===== src/rtl/id_scoreboard.sv =====
// id_scoreboard: decode-stage issue control tracking pending load results and the single CFU op.
// Latency: stall/flush/issue are combinational from registered state and the ID/EX inputs; state updates on the next edge.
// Backpressure: stall holds PC and IF/ID and bubbles EX; flush overrides stall and never records the squashed instruction.
module id_scoreboard #(
    parameter int unsigned LOAD_BUBBLES = 1,
    parameter logic [1:0]  WB_LOAD      = 2'b01
) (
    input  logic       clk,
    input  logic       rst,
    input  logic       id_valid,
    input  logic [4:0] id_rs1,
    input  logic [4:0] id_rs2,
    input  logic       id_rs1_used,
    input  logic       id_rs2_used,
    input  logic [4:0] id_rd,
    input  logic       id_rf_en,
    input  logic [1:0] id_wb_sel,
    input  logic       id_long,
    input  logic       long_done,
    input  logic       ex_flush,
    output logic       issue_o,
    output logic       stall_o,
    output logic       flush_o,
    output logic       long_busy_o
);

    // Decode-stage hazard controls handed to the ID/EX pipeline register.
    typedef struct packed {
        logic stall;
        logic flush;
    } id_hdu_out_t;

    localparam logic [0:0] ST_IDLE = 1'b0;
    localparam logic [0:0] ST_BUSY = 1'b1;

    // Bubble count loaded for a load destination; legal values are 1..3.
    localparam logic [1:0] LOAD_CNT = LOAD_BUBBLES[1:0];

    // Per-register bubble counters; x0 has no storage and always reads as zero.
    logic [1:0]        cnt_q [1:31];
    logic [31:0][1:0]  cnt_vec;

    logic [0:0]  state_q;
    logic [4:0]  long_rd_q;

    logic        busy;
    logic        hz_s1;
    logic        hz_s2;
    logic        hz_s;
    logic        hz_l;
    logic        issue;
    logic        rec_wr;
    logic [1:0]  rec_val;
    id_hdu_out_t hdu;

    assign busy = (state_q == ST_BUSY);

    // Flatten the counters into an indexable vector with a hardwired zero for x0.
    always_comb begin
        cnt_vec    = '0;
        cnt_vec[0] = 2'b00;
        for (int r = 1; r < 32; r++) begin
            cnt_vec[r] = cnt_q[r];
        end
    end

    // Source hazards: a used, non-zero source whose producer is not yet forwardable.
    always_comb begin
        hz_s1 = id_rs1_used && (id_rs1 != 5'd0) && (cnt_vec[id_rs1] != 2'b00);
        hz_s2 = id_rs2_used && (id_rs2 != 5'd0) && (cnt_vec[id_rs2] != 2'b00);
        hz_s  = hz_s1 || hz_s2;
    end

    // Long-op hazard: RAW or WAW against the CFU destination, or a second CFU op while one is in flight.
    always_comb begin
        hz_l = busy && ((id_rs1_used && (id_rs1 == long_rd_q)) ||
                        (id_rs2_used && (id_rs2 == long_rd_q)) ||
                        (id_rf_en    && (id_rd  == long_rd_q)) ||
                        id_long);
    end

    // Output controls; flush wins over stall, and only an unstalled, unflushed instruction issues.
    always_comb begin
        hdu.flush = ex_flush;
        hdu.stall = id_valid && !ex_flush && (hz_s || hz_l);
        issue     = id_valid && !hdu.stall && !ex_flush;
    end

    assign stall_o     = hdu.stall;
    assign flush_o     = hdu.flush;
    assign issue_o     = issue;
    assign long_busy_o = busy;

    // Value recorded for the issuing destination: loads wait, everything else is forwardable at once.
    always_comb begin
        rec_wr  = issue && id_rf_en && (id_rd != 5'd0);
        rec_val = (id_wb_sel == WB_LOAD) ? LOAD_CNT : 2'b00;
    end

    // Each counter ages by one per cycle; a new issue to the same register overrides the ageing.
    for (genvar r = 1; r < 32; r++) begin : g_cnt
        always_ff @(posedge clk or posedge rst) begin
            if (rst) begin
                cnt_q[r] <= 2'b00;
            end else if (rec_wr && (id_rd == 5'(r))) begin
                cnt_q[r] <= rec_val;
            end else if (cnt_q[r] != 2'b00) begin
                cnt_q[r] <= cnt_q[r] - 2'b01;
            end
        end
    end

    // CFU tracker: enter BUSY when a long op issues, leave on its completion pulse.
    always_ff @(posedge clk or posedge rst) begin
        if (rst) begin
            state_q   <= ST_IDLE;
            long_rd_q <= 5'd0;
        end else begin
            case (state_q)
                ST_IDLE: begin
                    if (issue && id_long) begin
                        state_q   <= ST_BUSY;
                        long_rd_q <= id_rf_en ? id_rd : 5'd0;
                    end
                end
                ST_BUSY: begin
                    if (long_done) begin
                        state_q <= ST_IDLE;
                    end
                end
                default: begin
                    state_q <= ST_IDLE;
                end
            endcase
        end
    end

endmodule


===== config.mk =====
export PLATFORM = asap7
export DESIGN_NAME = id_scoreboard
export DESIGN_NICKNAME = d
export VERILOG_FILES = /design/src/rtl/id_scoreboard.sv
export SDC_FILE = /design/constraint.sdc
export NUM_CORES = 1
export LEC_CHECK = 0
export BUFFER_PORTS_ARGS = -buffer_cell BUFx2_ASAP7_75t_R
export CORE_ASPECT_RATIO = 0.7
export CORE_MARGIN = 0.75
export CORE_UTILIZATION = 31
export CORNER = BC
export CTS_BUF_LIST = BUFx8_ASAP7_75t_R
export CTS_CLUSTER_DIAMETER = 5
export DETAILED_ROUTE_END_ITERATION = 6
export PLACE_DENSITY = 0.57
export SLEW_MARGIN = 20
export SYNTH_ARGS = -nofsm -noshare
export SYNTH_HDL_FRONTEND = slang
export SYNTH_SLANG_ARGS = --single-unit

===== constraint.sdc =====
# times in ps, capacitances in fF
create_clock -name clk -period 320 [get_ports clk]
set_clock_uncertainty 10 [all_clocks]
set_input_delay 16 -clock clk [delete_from_list [all_inputs] [get_ports clk]]
set_output_delay 16 -clock clk [all_outputs]
set_load 3 [all_outputs]

==> out/results.env, run 1 <==
RESULT_OF_THE_RUN='finished clean'
MAXIMUM_NUMBER_OF_PINS_ON_ONE_NET_BEFORE_GLOBAL_ROUTE_REPAIR=36
TIMING.MAX_SLEW.REL_SLACK_PCT=47.15
PLACEMENT.CELL_AREA_SQ_UM=77.24
M4_LENGTH_UM=200
YS.WARNINGS.COUNT=1
CRITPATHCAPTURETYPE='flop'
SYNTH_TOP_AREA_SHARE_PCT=36.24
DRT-M2-WL_UM=745
FP.COREAREA_SQ_UM=224.7
HOLDCRITPATHCLASS='in -> reg'
DRTANTENNAVIOLNETS=0
DETAILED_ROUTE_VIA_COUNT=5545
GRTUSAGETOTAL_PCT=7.839
CLOCKROOTBUFFER='BUFx8_ASAP7_75t_R'
POWER_REPORT.INTERNAL_TOTAL_mW=0.4079
CTS_BUFFERS=9
HOLD_SLACK_PS=2.203
FIN_TNS_SETUP_PS=0
CLOCK_SINK_COUNT=68
PERIOD_NEEDED_PS=306.7
POSTSYNTHCELLCOUNT=553
COMBPWRFRAC_PCT=25.4
AREA.SEQUENTIAL_SQ_UM=25.78
FIRSTDRTPASSITERS=4
POWER-PER-CELL-AREA_mW_PER_MM2=8138
MULTIINPUTGATEAREA_SQ_UM=38.71
GLOBALPLACE.CONGESTION=0.6086
SLEW_VIOLATIONS=0
SYNTHESIZED_FLOP_AND_LATCH_TOTAL=68
LAYOUT.CELL_AREA.NON_FILLER_SQ_UM=80.12
FIRST_GLOBAL_VIAS=5051
NETLIST.TOP_CELL.BY_AREA='DFFASRHQNx1_ASAP7_75t_R'
SYNTHTOLAYOUTAREAGROWTH_PCT=12.65
ASYNC_RESET_FF_SHARE_PCT=100.0
GLOBALROUTE.TOTALOVERFLOW=0
MAX_CLOCK_FREQ_GHz=3.260
MAX_SLEW.WORST_PIN.SLEW_PS=169.1
POWER.SHARE.CLOCK_PCT=43.4
NUM-NETS-FINAL=677
FILL_CELLS=1093
FIN_CRIT_SH_PCT=95.85
POST_CTS_HOLD_BUFFER_COUNT=8
STARTPOINT_TYPE='flop'
FINAL_LAYOUT_SIZE_SUFFIX_GT1_SHARE_PCT=28.05
INITIAL_CELL_DENSITY_OF_THE_CORE_PCT=31.65
TRITONCTS='done'
LEAKAGEPOWER_nW=41.60
YS_TYPES=43
FLOORPLAN.DIE.WIDTH_UM=19.60
WORST_SKEW_PAIR_LATER_PIN_LATENCY_PS=42
YS_DOMINANT_REG_CELL='DFFASRHQNx1_ASAP7_75t_R'
ROUTE.DETAILED.WL_PER_INST_UM=2.305
FIRST_PASS_GRT_WIRE_LENGTH_MM=2.680
CRIT_PATH_MAX_FANOUT=33
CRITPATHREQUIREDTIME_PS=336
FINALSETUPVIOLCOUNT=0
HPWL_MM=1.296
CTS.PATH.MAX_BUFFERS=2
SEQ_POWER_SHARE_PCT=31.2
HOLD_VIOLATIONS=0
SWITCHING_SHARE_PCT=37.43
DATA_ARRIVAL_TIME_OF_THE_CRITICAL_PATH_PS=323
CTS_SETUP_BUFFERS=0
POST_SYNTH_MAIN_AREA_CONTRIBUTORS='DFFASRHQNx1_ASAP7_75t_R (36%), OAI21x1_ASAP7_75t_R (6.6%), AND3x1_ASAP7_75t_R (6.0%), INVx1_ASAP7_75t_R (5.0%), AND2x2_ASAP7_75t_R (4.9%)'
DRT_DRC_VIOLATIONS_LEFT=0
M3_LENGTH_UM=746
WORSTSETUPPATHTYPE='reg -> reg'
POST_DRT_VIA_CELL_RATIO=7.413
WL_MM=1.724
SYN-CELL-AREA_SQ_UM=71.12
SYNTHESIS.AREA_PER_INSTANCE_SQ_UM=0.1286
GRT_SETUP_UNREPAIRED='false'
FP-ROW-COUNT=46
IO_PINS=30
PLACE.PORT_BUFFERS=29
INITIAL_DRC_COUNT=145
INSERTEDDIODECOUNT=0
IRDROPWORSTVDD_mV=3.327
DIE_H_UM=14.17
CLKTRANSATPATHREGS_PS=12
TOTAL_SWITCHING_POWER_mW=0.2440
POST_CTS_RESIZED=0
CTS_HTREE_LEVELS=3
MAXIMUM_CAPACITANCE_VIOLATIONS=0
YS_SEQ_AREA_SHARE_PCT=36.24
DIEAREA_SQ_UM=277.8
## synth_stat cells, drive strengths merged, types with 3 or more instances
cell type  instances
AND2              41
AND3              50
AND4               3
AO21              33
AO211              3
AO221              3
AOI21              6
AOI211             5
AOI22              6
BUF               29
DFFASRHQN         68
INV               85
NAND2             31
NOR2              12
NOR3               8
OA21               8
OA211             17
OAI21             40
OR2               24
OR3               31
OR4               24
XOR2              10
## power groups by stage
stage / registers (mW) / logic, mW / clock network, mW
2_1_floorplan: 0.203 / 0.145 / 0
3_3_place_gp: 0.208 / 0.162 / 0
3_5_place_dp: 0.208 / 0.163 / 0
4_1_cts: 0.203 / 0.165 / 0.287
5_1_grt: 0.204 / 0.173 / 0.300
6_report: 0.203 / 0.166 / 0.283
## cell type report
type | count | area share (%)
Multi-Input combinational cell | 370 | 48.32
Sequential cell | 68 | 32.17
Timing Repair Buffer | 49 | 4.950
Inverter | 85 | 4.732
Tie cell | 68 | 3.712
Tap cell | 92 | 3.348
Clock buffer | 10 | 2.184
Clock inverter | 6 | 0.5823
## worst paths after layout
path / from / to / slack, ps / cells past startpoint
worst max-delay path: cnt_q[4] / long_rd_q[1] / 13 / 10
worst min-delay path: id_wb_sel[1] / cnt_q[58] / 2 / 4
worst max register to register: cnt_q[4] / long_rd_q[1] / 13 / 10
worst min register to register: cnt_q[6] / cnt_q[7] / 30 / 1
max in group asynchronous: rst / cnt_q[60] / 211 / 5
min in group asynchronous: rst / cnt_q[2] / 10 / 4
## kinds of logic (layout without fill, tap and decap cells)
kind of cell | Yosys count | after routing | share of synthesized area, %
other | 1 | 68 | 0.06150
AO/OA/AOI/OAI | 130 | 130 | 21.94
buffers and inverters | 114 | 150 | 9.287
flip-flops | 68 | 68 | 36.24
AND/OR/NAND/NOR | 230 | 230 | 30.22
XOR/XNOR | 10 | 10 | 2.255
## worst max-delay path, cell delays in order, from the launching register on
cell	delay [ps]
DFFASRHQNx1_ASAP7_75t_R	53
AND3x1_ASAP7_75t_R	22
AO21x1_ASAP7_75t_R	12
AO221x1_ASAP7_75t_R	19
AO32x1_ASAP7_75t_R	22
OAI22x1_ASAP7_75t_R	11
BUFx6f_ASAP7_75t_R	19
OR3x1_ASAP7_75t_R	46
OR4x1_ASAP7_75t_R	30
BUFx2_ASAP7_75t_R	16
OAI21x1_ASAP7_75t_R	5
## routing by layer
metal / track usage (%) / vias to the layer above / share of wire, %
M7: 0 / - / 0
M5: 1.516 / 2 / 1.8
M4: 2.867 / 32 / 12
M2: 20.03 / 3071 / 43
M1: - / 2014 / -
M3: 13.92 / 426 / 43
M6: 0 / 0 / 0.058
## state kept, by name, indices dropped and copies added (netlist names)
register and cells:
long_busy_o 1, cnt_q 62, long_rd_q 5
## stage by stage
stage	util (%)	instances	worst slack [ps]	total power [mW]
after detailed placement	34.38	723	26.95	0.3704
final	35.66	748	13.29	0.6520
after floorplan	-	620	64.47	0.3475
after CTS	35.63	747	14.79	0.6549
after global routing	35.66	748	6.328	0.6766
after global placement	34.38	723	27.90	0.3692
## layout by cell type (no fill, tap or decap), types with 3 or more instances in the layout
master	n
AO221x1_ASAP7_75t_R	3
DFFASRHQNx1_ASAP7_75t_R	68
OA211x2_ASAP7_75t_R	17
XOR2x2_ASAP7_75t_R	10
BUFx3_ASAP7_75t_R	7
BUFx2_ASAP7_75t_R	38
NOR2x1_ASAP7_75t_R	11
AND3x1_ASAP7_75t_R	49
AND4x1_ASAP7_75t_R	3
OAI21x1_ASAP7_75t_R	40
OR2x2_ASAP7_75t_R	24
AO21x1_ASAP7_75t_R	31
TIEHIx1_ASAP7_75t_R	68
AOI22x1_ASAP7_75t_R	6
OR4x1_ASAP7_75t_R	24
INVx1_ASAP7_75t_R	80
AOI21x1_ASAP7_75t_R	6
BUFx8_ASAP7_75t_R	10
NOR3x1_ASAP7_75t_R	8
OA21x2_ASAP7_75t_R	8
INVx2_ASAP7_75t_R	7
NAND2x1_ASAP7_75t_R	31
AND2x2_ASAP7_75t_R	40
AOI211x1_ASAP7_75t_R	5
AO211x2_ASAP7_75t_R	3
BUFx6f_ASAP7_75t_R	4
OR3x1_ASAP7_75t_R	31
Power figures use the tool's default switching activity.
==> run 2, diff against run 1 <==
Settings changed: CORE_UTILIZATION 31 to 25, PLACE_DENSITY 0.57 to 0.51.
==> run 2 against run 1 <==
Effect of this change: wire length is 2.4% higher; register-to-register slack better by 16 ps; global-route usage shrank 1.4 points; design area grew 0.33%; total power down 2.8%; count of clock-buffer cells in the layout did not move; maximum frequency up 5.4%; worst setup slack better by 16 ps; critical path depth unchanged; highest routed layer unchanged.
==> out/results.env, run 2 (synthesis results as in run 1) <==
FINAL_COMMON_CELL='INVx1_ASAP7_75t_R'
WORST_SKEW_PAIR_LATER_PIN_LATENCY_PS=42
SWITCHING_SHARE_PCT=36.27
STARTPOINT_TYPE='flop'
HOLD_SLACK_PS=0.02355
GLOBALPLACE.CONGESTION=0.5713
TRITONCTS='done'
CRITPATHREQUIREDTIME_PS=336
FIRSTDRTPASSITERS=3
GRT_SETUP_UNREPAIRED='false'
POWER-PER-CELL-AREA_mW_PER_MM2=7880
DIEAREA_SQ_UM=338.1
FLOORPLAN.DIE.WIDTH_UM=21.66
CLOCKROOTBUFFER='BUFx8_ASAP7_75t_R'
CRITPATHCAPTURETYPE='flop'
SEQ_POWER_SHARE_PCT=32.2
TIMING.MAX_SLEW.REL_SLACK_PCT=50.58
PLACE.PORT_BUFFERS=29
IRDROPWORSTVDD_mV=1.979
SLEW_VIOLATIONS=0
LAYOUTNONFILLERINSTCOUNT=759
DRTANTENNAVIOLNETS=0
DRT_DRC_VIOLATIONS_LEFT=0
PLACE_WORST_SETUP_SLACK_PS=32.51
LAYOUT.CORE_UTILIZATION_PCT=28.42
MAXIMUM_CAPACITANCE_VIOLATIONS=0
POWER_REPORT.INTERNAL_TOTAL_mW=0.4036
POWER.SHARE.CLOCK_PCT=41.4
CLKTRANSATPATHREGS_PS=12
REG2REG_TO='long_rd_q[1]'
FIRST_GLOBAL_VIAS=4656
FIN_TNS_SETUP_PS=0
CRIT-REG2REG-LAUNCH='cnt_q[12]'
DIE_H_UM=15.61
CTS_BUFFERS=9
WORST-R2R-CELL-COUNT=10
RESULT_OF_THE_RUN='finished clean'
FP-ROW-COUNT=52
LEAKAGEPOWER_nW=41.48
PERIOD_NEEDED_PS=291.1
LARGEST-REGISTER='cnt_q'
IO_PINS=30
LARGEST_REGISTER_FF_COUNT=62
DATA_ARRIVAL_TIME_OF_THE_CRITICAL_PATH_PS=307
COUNT_OF_PLACED_STANDARD_CELLS_INCLUDING_TAPS=737
POST_DRT_VIA_CELL_RATIO=7.103
FINALSETUPVIOLCOUNT=0
FIN_CRIT_SH_PCT=90.96
ROUTE.DETAILED.WL_PER_INST_UM=2.325
INITIAL_DRC_COUNT=133
SYNTHTOLAYOUTAREAGROWTH_PCT=13.02
MOST-COMMON-LAYOUT-CELLS='INVx1_ASAP7_75t_R (81), DFFASRHQNx1_ASAP7_75t_R (68), TIEHIx1_ASAP7_75t_R (68)'
WL_MM=1.765
DETAILED_ROUTE_VIA_COUNT=5391
FINAL_LAYOUT_SIZE_SUFFIX_GT1_SHARE_PCT=27.79
CTS.PATH.MAX_BUFFERS=2
MAXIMUM_NUMBER_OF_PINS_ON_ONE_NET_BEFORE_GLOBAL_ROUTE_REPAIR=41
CRIT_PATH_MAX_FANOUT=9
INITIAL_CELL_DENSITY_OF_THE_CORE_PCT=25.15
REG2REG_SLACK_PS=29
HPWL_MM=1.358
CLOCK_SINK_COUNT=68
FIRST_PASS_GRT_WIRE_LENGTH_MM=2.637
FP.COREAREA_SQ_UM=282.8
WORSTSETUPPATHTYPE='reg -> reg'
COMBPWRFRAC_PCT=26.4
MAX_SLEW.WORST_PIN.SLEW_PS=158.1
INSERTEDDIODECOUNT=0
POST_CTS_RESIZED=0
NUM-NETS-FINAL=678
HOLDCRITPATHCLASS='in -> async'
GLOBALROUTE.TOTALOVERFLOW=0
MAX_CLOCK_FREQ_GHz=3.436
TOTAL_SWITCHING_POWER_mW=0.2297
CTS_HTREE_LEVELS=3
HOLD_VIOLATIONS=0
FINAL_CRITICAL_PATH_SETUP_SLACK_PS=28.94
GRTUSAGETOTAL_PCT=6.456
[run 2: per-layer routing]
layer | routed length, um | global-route usage (%)
M7 | 0 | 0
M3 | 712 | 10.32
M6 | 1 | 0
M2 | 845 | 17.63
M4 | 171 | 2.737
M5 | 34 | 1.279
[run 2: through the flow]
step | total power [mW] | cell area [sq um]
floorplan | 0.3475 | 74.05
global placement | 0.3735 | 77.83
detailed placement | 0.3730 | 77.83
CTS | 0.6382 | 80.38
global route | 0.6561 | 80.38
finish | 0.6334 | 80.38
[run 2: area by class of cell]
type / count / area [sq um]
Fill cell: 1349 / 202.4
Multi-Input combinational cell: 370 / 38.71
Sequential cell: 68 / 25.78
Timing Repair Buffer: 50 / 4.126
Inverter: 85 / 3.791
Tap cell: 104 / 3.033
Tie cell: 68 / 2.974
Clock buffer: 10 / 1.750
Clock inverter: 4 / 0.2187
[run 2: power by group through the flow]
stage | clock [mW] | sequential (mW) | combinational, mW
final | 0.262 | 0.204 | 0.167
after global routing | 0.277 | 0.204 | 0.175
after CTS | 0.267 | 0.204 | 0.167
after detailed placement | 0 | 0.208 | 0.165
after global placement | 0 | 0.208 | 0.165
after floorplan | 0 | 0.203 | 0.145
[run 2: what timing repair did]
action | in CTS | in global routing
endpoints found under the hold margin | 21 | 0
setup buffers | 0 | 0
setup endpoints to repair | 0 | 0
hold buffers | 8 | 0
[run 2: how the worst max path moves through the flow]
| stage | end | slack [ps] | from | cells past startpoint |
|---|---|---|---|---|
| detailed placement | long_rd_q[0] | 33 | id_rs2[0] | 10 |
| global route | long_rd_q[1] | 21 | cnt_q[12] | 10 |
| CTS | long_rd_q[1] | 33 | cnt_q[12] | 10 |
| floorplan | issue_o | 64 | long_rd_q[1] | 8 |
| global placement | long_rd_q[3] | 34 | id_rs2[0] | 10 |
| finish | long_rd_q[1] | 29 | cnt_q[12] | 10 |
[run 2: critical path, stage by stage, from the launching register on]
cell and delay (ps):
DFFASRHQNx1_ASAP7_75t_R 51, AND3x1_ASAP7_75t_R 21, AO21x1_ASAP7_75t_R 13, AO211x2_ASAP7_75t_R 20, AO32x1_ASAP7_75t_R 22, OAI22x1_ASAP7_75t_R 25, BUFx6f_ASAP7_75t_R 24, OR3x1_ASAP7_75t_R 36
OR4x1_ASAP7_75t_R 30, BUFx2_ASAP7_75t_R 15, OAI21x1_ASAP7_75t_R 5
==> run 3, diff against run 2 <==
Settings changed: ABC_AREA set to 1.
==> run 3 against run 2 <==
Effect of this change: area after synthesis grew 20%; design area up 18%; first-iteration DRC count fell by 4.5%; critical path depth is 1 higher.
==> out/results.env, run 3 <==
MAX_SLEW.WORST_PIN.SLEW_PS=160.2
FINALSETUPVIOLCOUNT=0
NUM-NETS-FINAL=785
CRIT_PATH_CELL_TRACE='NAND2x1 > OAI21x1 > NOR2x1 > OAI21x1 > NAND2x1 > NOR2x1 > OAI21x1 > NAND2x2 > NAND3x2 > NOR2x2 > BUFx2'
HPWL_MM=1.585
CRIT_PATH_MAX_FANOUT=7
ASYNC_RESET_FF_SHARE_PCT=100.0
TIMING.MAX_SLEW.REL_SLACK_PCT=49.93
TRITONCTS='done'
SYN-CELL-AREA_SQ_UM=85.24
AREA.SEQUENTIAL_SQ_UM=25.78
SLEW_VIOLATIONS=0
MAXIMUM_NUMBER_OF_PINS_ON_ONE_NET_BEFORE_GLOBAL_ROUTE_REPAIR=41
SYNTHESIZED_FLOP_AND_LATCH_TOTAL=68
HOLD_SLACK_PS=0.6989
CTS_HTREE_LEVELS=3
LEAKAGEPOWER_nW=44.30
CLOCKROOTBUFFER='BUFx8_ASAP7_75t_R'
GLOBALROUTE.TOTALOVERFLOW=0
INITIAL_DRC_COUNT=127
CPPEAKSTAGEDELAY_PS=51
MULTIINPUTGATEAREA_SQ_UM=49.78
FP-ROW-COUNT=56
INSERTEDDIODECOUNT=0
MOST-COMMON-LAYOUT-CELLS='INVx1_ASAP7_75t_R (111), NAND2x1_ASAP7_75t_R (103), DFFASRHQNx1_ASAP7_75t_R (68), TIEHIx1_ASAP7_75t_R (68), OAI21x1_ASAP7_75t_R (67)'
FIN_TNS_SETUP_PS=0
IRDROPWORSTVDD_mV=2.800
PLACE_WORST_SETUP_SLACK_PS=34.97
FIRST_GLOBAL_VIAS=5263
SYNTHTOLAYOUTAREAGROWTH_PCT=10.88
GRTUSAGETOTAL_PCT=6.437
REG2REG_TO='cnt_q[48]'
POST_CTS_RESIZED=0
WORST_SKEW_PAIR_LATER_PIN_LATENCY_PS=43
SLOWEST_STAGE_CELL_CRIT_PATH='DFFASRHQNx1_ASAP7_75t_R'
DRTANTENNAVIOLNETS=0
YOSYS.CELL_COUNT.TOP_TYPE='INVx1_ASAP7_75t_R'
POST_DRT_VIA_CELL_RATIO=7.034
CRIT-REG2REG-LAUNCH='cnt_q[27]'
COUNT_OF_PLACED_STANDARD_CELLS_INCLUDING_TAPS=849
WORSTSETUPPATHTYPE='reg -> out'
DETAILED_ROUTE_VIA_COUNT=6162
POWER-PER-CELL-AREA_mW_PER_MM2=7404
RESULT_OF_THE_RUN='finished clean'
NETLIST.TOP_CELL.BY_AREA='DFFASRHQNx1_ASAP7_75t_R'
STARTPOINT_TYPE='flop'
PLACE.PORT_BUFFERS=29
CLKTRANSATPATHREGS_PS=12
CTS_BUFFERS=9
HOLD_VIOLATIONS=0
FINAL_COMMON_CELL='INVx1_ASAP7_75t_R'
YS_DOMINANT_REG_CELL='DFFASRHQNx1_ASAP7_75t_R'
YS.WARNINGS.COUNT=1
CLOCK_SINK_COUNT=68
REG2REG_SLACK_PS=29
MAX_CLOCK_FREQ_GHz=3.415
YS_SEQ_AREA_SHARE_PCT=30.24
FP.COREAREA_SQ_UM=333.1
CTS.PATH.MAX_BUFFERS=2
INITIAL_CELL_DENSITY_OF_THE_CORE_PCT=25.59
SYNTH_COMMON_CELLS='INVx1_ASAP7_75t_R (112), NAND2x1_ASAP7_75t_R (103), DFFASRHQNx1_ASAP7_75t_R (68)'
FILL_CELLS=1552
HOLDCRITPATHCLASS='in -> async'
SYNTH_TOP_AREA_SHARE_PCT=30.24
LAYOUTNONFILLERINSTCOUNT=876
CRITPATHREQUIREDTIME_PS=294
LARGEST-REGISTER='cnt_q'
POST_SYNTH_MAIN_AREA_CONTRIBUTORS='DFFASRHQNx1_ASAP7_75t_R (30%), NAND2x1_ASAP7_75t_R (11%), OAI21x1_ASAP7_75t_R (9.2%), NAND3x1_ASAP7_75t_R (7.9%), NOR2x1_ASAP7_75t_R (6.7%)'
DRT_DRC_VIOLATIONS_LEFT=0
FINAL_LAYOUT_SIZE_SUFFIX_GT1_SHARE_PCT=16.23
FINAL_CRITICAL_PATH_SETUP_SLACK_PS=27.15
PATH_COMMON_CELL='OAI21x1_ASAP7_75t_R'
CTS_SETUP_BUFFERS=0
YS_TYPES=35
DATA_ARRIVAL_TIME_OF_THE_CRITICAL_PATH_PS=267
DIEAREA_SQ_UM=399.4
MAXIMUM_CAPACITANCE_VIOLATIONS=0
DIE_H_UM=16.95
FIN_CRIT_SH_PCT=91.52
GRT_SETUP_UNREPAIRED='false'
WORST-R2R-CELL-COUNT=14
TOTAL_DESIGN_POWER_mW=0.6997
LARGEST_REGISTER_FF_COUNT=62
GLOBALPLACE.CONGESTION=0.5798
SYNTHESIS.AREA_PER_INSTANCE_SQ_UM=0.1293
POST_CTS_HOLD_BUFFER_COUNT=11
WL_MM=2.069
IO_PINS=30
FLOORPLAN.DIE.WIDTH_UM=23.57
POSTSYNTHCELLCOUNT=659
CRITPATHCAPTURETYPE='output port'
FIRSTDRTPASSITERS=2
PERIOD_NEEDED_PS=292.8
ROUTE.DETAILED.WL_PER_INST_UM=2.362
FIRST_PASS_GRT_WIRE_LENGTH_MM=3.092
run 3: changes by cell type after synthesis, moves of 29 or more:
cell                 change
NAND3x1_ASAP7_75t_R     +40
INVx1_ASAP7_75t_R       +31
NAND2x1_ASAP7_75t_R     +72
AND2x2_ASAP7_75t_R      -29
NOR2x1_ASAP7_75t_R      +54
OR3x1_ASAP7_75t_R       -31
AND3x1_ASAP7_75t_R      -41
run 3: layer usage:
metal | vias up | global-route usage (%) | wire length (um)
M3 | 312 | 9.494 | 784
M4 | 24 | 2.259 | 197
M6 | 0 | 0 | 0
M2 | 3542 | 19.23 | 1067
M5 | 0 | 0.8986 | 19
M1 | 2284 | - | -
M7 | - | 0 | 0
run 3: power by group:
group	leakage (nW)	internal, mW	switching, mW
sequential	6.80	0.187	0.0114
clock	1.98	0.164	0.139
combinational	35.5	0.0723	0.126
run 3: layout make-up:
type                    instances  share of cell area, %
clock buffers                  11                  2.036
repair buffers                 61                  5.338
clock inverters                 5                 0.4474
tie cells                      68                  3.147
multi-input cells             433                  52.67
well taps                     112                  3.456
flip-flops and latches         68                  27.28
inverters                     118                  5.631
run 3: kinds of logic after synthesis:
family	share of synthesized area [%]
AO/OA/AOI/OAI	21.40
XOR/XNOR	2.087
buffers and inverters	11.31
flip-flops	30.24
other	0.05132
AND/OR/NAND/NOR	34.91
run 3: worst max path at each step:
stage,start,to,slack [ps],depth (start not counted)
floorplan,long_rd_q[0],long_rd_q[0],70,10
global placement,id_rs1[0],cnt_q[8],36,15
detailed placement,id_rs1[0],cnt_q[8],35,15
CTS,cnt_q[23],issue_o,27,11
global route,cnt_q[27],cnt_q[20],16,14
finish,cnt_q[33],issue_o,27,11
run 3: critical path: cells and delay by family, from the launching register on:
family	cells	cell delay [ps]
flip-flops	1	51
AND/OR/NAND/NOR	7	108
buffers and inverters	1	24
AO/OA/AOI/OAI	3	37
run 3: stage by stage:
stage	instance area, sq um	utilization [%]
floorplan	88.17	-
global placement	91.36	27.42
detailed placement	91.36	27.42
CTS	94.51	28.37
global route	94.51	28.37
finish	94.51	28.37
